===== config.mk =====
export PLATFORM = ihp-sg13g2
export DESIGN_NAME = pc_sequencer
export DESIGN_NICKNAME = d
export VERILOG_FILES = /design/src/rtl/pc_seq_pkg.sv /design/src/rtl/pc_target_calc.sv /design/src/rtl/pc_sequencer.sv
export SDC_FILE = /design/constraint.sdc
export NUM_CORES = 1
export LEC_CHECK = 0
export BUFFER_PORTS_ARGS = -buffer_cell sg13g2_buf_2
export CAP_MARGIN = 20
export CORE_MARGIN = 30
export CORE_UTILIZATION = 62
export DETAILED_ROUTE_END_ITERATION = 8
export PLACE_DENSITY = 0.95
export REMOVE_ABC_BUFFERS = 1
export SKIP_LAST_GASP = 1
export SYNTH_ARGS = -nofsm -noshare
export SYNTH_HDL_FRONTEND = slang
export SYNTH_SLANG_ARGS = --single-unit

===== constraint.sdc =====
create_clock -name clk -period 4.4 [get_ports clk]
set_input_delay 0.22 -clock clk [delete_from_list [all_inputs] [get_ports clk]]
set_output_delay 0.22 -clock clk [all_outputs]
set_load 0.02 [all_outputs]

===== src/rtl/pc_seq_pkg.sv =====
// Shared types for the program-counter sequencer: FSM encoding and alignment mask.
// No logic of its own; imported by pc_sequencer and pc_target_calc.
// No flow control; pure type/constant definitions.
package pc_seq_pkg;

    typedef enum logic [1:0] {
        ST_BOOT   = 2'd0,
        ST_RUN    = 2'd1,
        ST_HALTED = 2'd2
    } state_e;

    // Low PC bits that must be zero for a legal fetch target.
    function automatic logic [1:0] align_mask(input bit c_ext);
        return c_ext ? 2'b01 : 2'b11;
    endfunction

endpackage


===== src/rtl/pc_target_calc.sv =====
// Jump/branch target adder with misalignment detection.
// Latency: combinational, zero cycles.
// Backpressure: none; the caller decides whether the result is used.
module pc_target_calc
    import pc_seq_pkg::*;
#(
    parameter int XLEN  = 32,
    parameter bit C_EXT = 1'b0
) (
    input  logic [XLEN-1:0] pc_i,
    input  logic [XLEN-1:0] imm_i,
    input  logic [XLEN-1:0] rs1_i,
    input  logic            jalr_i,
    input  logic            jal_i,
    input  logic            branch_i,
    input  logic            taken_i,
    output logic [XLEN-1:0] tgt_o,
    output logic            redirect_o,
    output logic            misalign_o
);

    localparam logic [1:0] ALIGN_MASK = align_mask(C_EXT);

    logic [XLEN-1:0] jalr_tgt;
    logic [XLEN-1:0] rel_tgt;

    always_comb begin
        jalr_tgt   = (rs1_i + imm_i) & ~XLEN'(1);
        rel_tgt    = pc_i + imm_i;
        tgt_o      = jalr_i ? jalr_tgt : rel_tgt;
        redirect_o = jalr_i | jal_i | (branch_i & taken_i);
        misalign_o = redirect_o && ((tgt_o[1:0] & ALIGN_MASK) != 2'b00);
    end

endmodule


===== src/rtl/pc_sequencer.sv =====
// Registered program counter with branch/jump/trap selection, EPC and halt/boot FSM.
// Latency: a redirect request appears on pc_o one cycle later.
// Backpressure: stall_i freezes pc/epc/state in RUN; HALTED waits for resume_i.
module pc_sequencer
    import pc_seq_pkg::*;
#(
    parameter int              XLEN         = 32,
    parameter logic [XLEN-1:0] RESET_VECTOR = 32'h0,
    parameter logic [XLEN-1:0] TRAP_VECTOR  = 32'h100,
    parameter int              BOOT_DELAY   = 1,
    parameter bit              C_EXT        = 1'b0
) (
    input  logic            clk,
    input  logic            rst_n,
    input  logic            stall_i,
    input  logic            branch_i,
    input  logic            taken_i,
    input  logic            jal_i,
    input  logic            jalr_i,
    input  logic [XLEN-1:0] imm_i,
    input  logic [XLEN-1:0] rs1_i,
    input  logic            trap_i,
    input  logic            mret_i,
    input  logic            halt_i,
    input  logic            resume_i,
    output logic [XLEN-1:0] pc_o,
    output logic [XLEN-1:0] pc_plus4_o,
    output logic            pc_valid_o,
    output logic [XLEN-1:0] epc_o,
    output logic            misalign_o,
    output logic [1:0]      state_o
);

    localparam int            CW        = (BOOT_DELAY > 1) ? $clog2(BOOT_DELAY) : 1;
    localparam logic [CW-1:0] BOOT_LAST = CW'(BOOT_DELAY - 1);

    state_e          state_q, state_d;
    logic [CW-1:0]   cnt_q, cnt_d;
    logic [XLEN-1:0] pc_q, pc_d;
    logic [XLEN-1:0] epc_q, epc_d;
    logic            misalign_q, misalign_d;

    logic [XLEN-1:0] tgt;
    logic            redirect;
    logic            tgt_misalign;

    pc_target_calc #(
        .XLEN  (XLEN),
        .C_EXT (C_EXT)
    ) u_target (
        .pc_i       (pc_q),
        .imm_i      (imm_i),
        .rs1_i      (rs1_i),
        .jalr_i     (jalr_i),
        .jal_i      (jal_i),
        .branch_i   (branch_i),
        .taken_i    (taken_i),
        .tgt_o      (tgt),
        .redirect_o (redirect),
        .misalign_o (tgt_misalign)
    );

    assign pc_plus4_o = pc_q + XLEN'(4);

    always_comb begin
        state_d    = state_q;
        cnt_d      = cnt_q;
        pc_d       = pc_q;
        epc_d      = epc_q;
        misalign_d = 1'b0;
        case (state_q)
            ST_BOOT: begin
                if (cnt_q == BOOT_LAST) begin
                    state_d = ST_RUN;
                end else begin
                    cnt_d = cnt_q + CW'(1);
                end
            end
            ST_RUN: begin
                if (!stall_i) begin
                    if (trap_i) begin
                        pc_d  = TRAP_VECTOR;
                        epc_d = pc_q;
                    end else if (mret_i) begin
                        pc_d = epc_q;
                    end else if (redirect) begin
                        if (tgt_misalign) begin
                            pc_d       = TRAP_VECTOR;
                            epc_d      = pc_q;
                            misalign_d = 1'b1;
                        end else begin
                            pc_d = tgt;
                        end
                    end else begin
                        pc_d = pc_plus4_o;
                    end
                    // A simultaneous trap cancels the halt request.
                    if (halt_i && !trap_i) begin
                        state_d = ST_HALTED;
                    end
                end
            end
            ST_HALTED: begin
                if (resume_i) begin
                    state_d = ST_RUN;
                end
            end
            default: state_d = ST_BOOT;
        endcase
    end

    always_ff @(posedge clk) begin
        if (!rst_n) begin
            state_q    <= ST_BOOT;
            cnt_q      <= '0;
            pc_q       <= RESET_VECTOR;
            epc_q      <= '0;
            misalign_q <= 1'b0;
        end else begin
            state_q    <= state_d;
            cnt_q      <= cnt_d;
            pc_q       <= pc_d;
            epc_q      <= epc_d;
            misalign_q <= misalign_d;
        end
    end

    assign pc_o       = pc_q;
    assign epc_o      = epc_q;
    assign misalign_o = misalign_q;
    assign pc_valid_o = (state_q == ST_RUN);
    assign state_o    = state_q;

endmodule


==> results.toml <==
[synthesis]
synth_top_cell_by_area = "dfrbpq_1"
yosys_register_bits = 67
ys_types = 36
yosysSeqAreaShare_pct = 24.9
syn_area_um2 = 13200
synth_common_cells = "95 x o21ai_1, 94 x nor2_1, 88 x a21oi_1"
yosysWarnings = 1
synthFlopType = "dfrbpq_1"
synth_top_area_share_pct = 24.9
synthMostInstantiatedCell = "o21ai_1"
synth_area_leaders = "dfrbpq_1 25%, xnor2_1 9.5%, o21ai_1 6.5%"
synthCells = 1038
synth_area_per_cell_um2 = 12.7

[placed_design]
hpwl_mm = 29.4
dp_slack_ns = 1.57
gp_congestion = 0.571
place_area_um2 = 14700
dp_cells = 1240
port_buffers = 174

[finish]
nets = 1334
stdcell_count = 1270
n_antenna_cell = 0
drive_gt1_share_pct = 15.9
fin_util_pct = 74.3
syn_to_final_growth_pct = 17.7
final_area_um2 = 15500

[clock_network]
post-cts-setup-buffer-count = 0
clock-root-buffer = "buf_8"
cts_buffers = 17
holdBufCountCts = 0
htreeDepth = 4
cts_resized = 0
cts_buffer_depth = 2
clk_pin_slew_worst_paths_ns = 0.03
cts_sinks = 67
cts_tree = "built"
clkLatencyLatePin_ns = 0.30

[sta]
post-route-min-period_ns = 3.14
hold_viol_final = 0
rsz0062_at_grt = "no"
finalSetupTns_ns = 0
fin_hold_ws_ns = 0.158
slew_headroom_pct = 80.5
drv_fanout = 1
setup_violations = 0
fmax_ghz = 0.318
finalCritPeriodShare_pct = 71.4
fin_ws_ns = 1.26
maxSlewViolCount = 0
finClkSkew_ns = 0.00612
max_slew.worst_pin.slew_ns = 0.488

[critical_path]
cp_data_arrival_time_ns = 2.92
r2r_start = "pc_o[5]"
crit_path_start_kind = "flop"
rrSetupSlack_ns = 1.50
reg2reg_to = "pc_o[31]"
cp_max_fo = 7
worst_ep_required_time_ns = 4.18
ff2ff_path_depth = 14
crit_type = "reg2out"
end_kind = "output pin"

[worst_hold_path]
whs_endpoint = "epc_o[1]"
holdPathStages = 2
min_from = "rst_n"
hold_path.class = "in2reg"

[global_route]
grt_overflow = 0
antenna_found_initial = 0
grt_usage_pct = 11.2
grt_pass1_vias = 7889
grt_first_pass_wirelength_mm = 54.8
grt_max_degree = 17

[detailed_routing]
drt-vias-per-instance = 6.49
ant_nets = 0
drt-pass1-iter-count = 7
routedWlPerCell_um = 28.6
vias = 8245
wl_mm = 36.4
wl_metal3_mm = 15.4
drt-metal2-wl_mm = 17.6
routed.top_layer = "Metal5"
first_iter_violations = 634
wl_metal4_mm = 3.29
route.detailed.drc = 0

[die]
die_h_um = 206
nWellTaps = 0
die-area_um2 = 42400
die_w_um = 206
rows = 38
start_util_pct = 63.1
io_pins = 175
coreArea_um2 = 20900

[status]
status = "finished, violations left"
violations = "fanout limit"

[power]
power_density_nw_per_um2 = 137
power_leakage_nw = 436
power_mw = 2.12
ir_drop_v = 0.00449

[job]
drv_cap = 0
worst max-delay path by stage:
stage                           endpoint  slack, ns  depth (start not counted)     from
after floorplan                 pc_o[27]       1.76                         14  pc_o[3]
after global placement          pc_o[27]       1.71                         14  pc_o[5]
after detailed placement        pc_o[31]       1.57                         14  pc_o[5]
after CTS                 pc_plus4_o[28]       1.27                         12  pc_o[5]
after global routing      pc_plus4_o[28]       1.06                         12  pc_o[5]
final                     pc_plus4_o[28]       1.26                         12  pc_o[5]
where the power goes:
group	total, mW	internal, mW	switching [mW]
clock	0.797	0.552	0.244
combinational	0.450	0.177	0.273
sequential	0.875	0.854	0.0206
total	2.12	1.58	0.538
cell families after synthesis:
| kind of cell | Yosys count | share of synthesized area (%) |
|---|---|---|
| flops | 67 | 24.9 |
| simple gates | 390 | 26.0 |
| compound gates | 269 | 21.5 |
| buf+inv | 162 | 10.3 |
| mux | 32 | 4.40 |
| other cells | 1 | 0.0550 |
| xor+xnor | 117 | 12.9 |
sequential cells by signal, indices dropped and copies added, names as in the netlist:
signal	cells
state_o	2
epc_o	32
misalign_o	1
pc_o	32
critical path, cell delays in order (launching register included):
cell,delay (ns)
dfrbpq_1,0.27
and4_1,0.27
and4_2,0.25
nand4_1,0.24
nor2_2,0.15
and4_1,0.25
and4_1,0.21
and2_1,0.16
nand3_1,0.29
nor2_2,0.19
nand2b_1,0.10
xnor2_1,0.11
buf_2,0.14
cells in the final DEF, fill, tap and decap left out, types with 8 or more instances in the layout:
| cell | n |
|---|---|
| nand3_1 | 41 |
| or2_1 | 22 |
| a21oi_1 | 88 |
| dfrbpq_1 | 67 |
| buf_16 | 16 |
| nand4_1 | 9 |
| nand2_1 | 72 |
| xnor2_1 | 86 |
| a221oi_1 | 55 |
| tiehi | 67 |
| nor2_1 | 94 |
| inv_1 | 63 |
| a21o_1 | 15 |
| nor2b_1 | 9 |
| and2_1 | 53 |
| xor2_1 | 31 |
| or3_1 | 9 |
| buf_2 | 174 |
| buf_1 | 74 |
| o21ai_1 | 95 |
| nand2b_1 | 18 |
| nor3_1 | 25 |
| mux2_1 | 32 |
| a22oi_1 | 14 |
| nor4_1 | 8 |
per-layer routing:
layer,vias to the layer above,global-route usage (%)
Metal1,4007,-
Metal2,3748,28.1
Metal3,482,16.9
Metal4,8,1.20
Metal5,-,0
final cells by class:
type                            instances  area (um^2)
Fill cell                             971         5370
Clock inverter                         13         70.8
Clock buffer                           17          749
Timing Repair Buffer                  248         2120
Sequential cell                        67         3280
Multi-Input combinational cell        808         8550
Inverter                               50          272
Tie cell                               67          486
(Power assumes the default switching activity.)
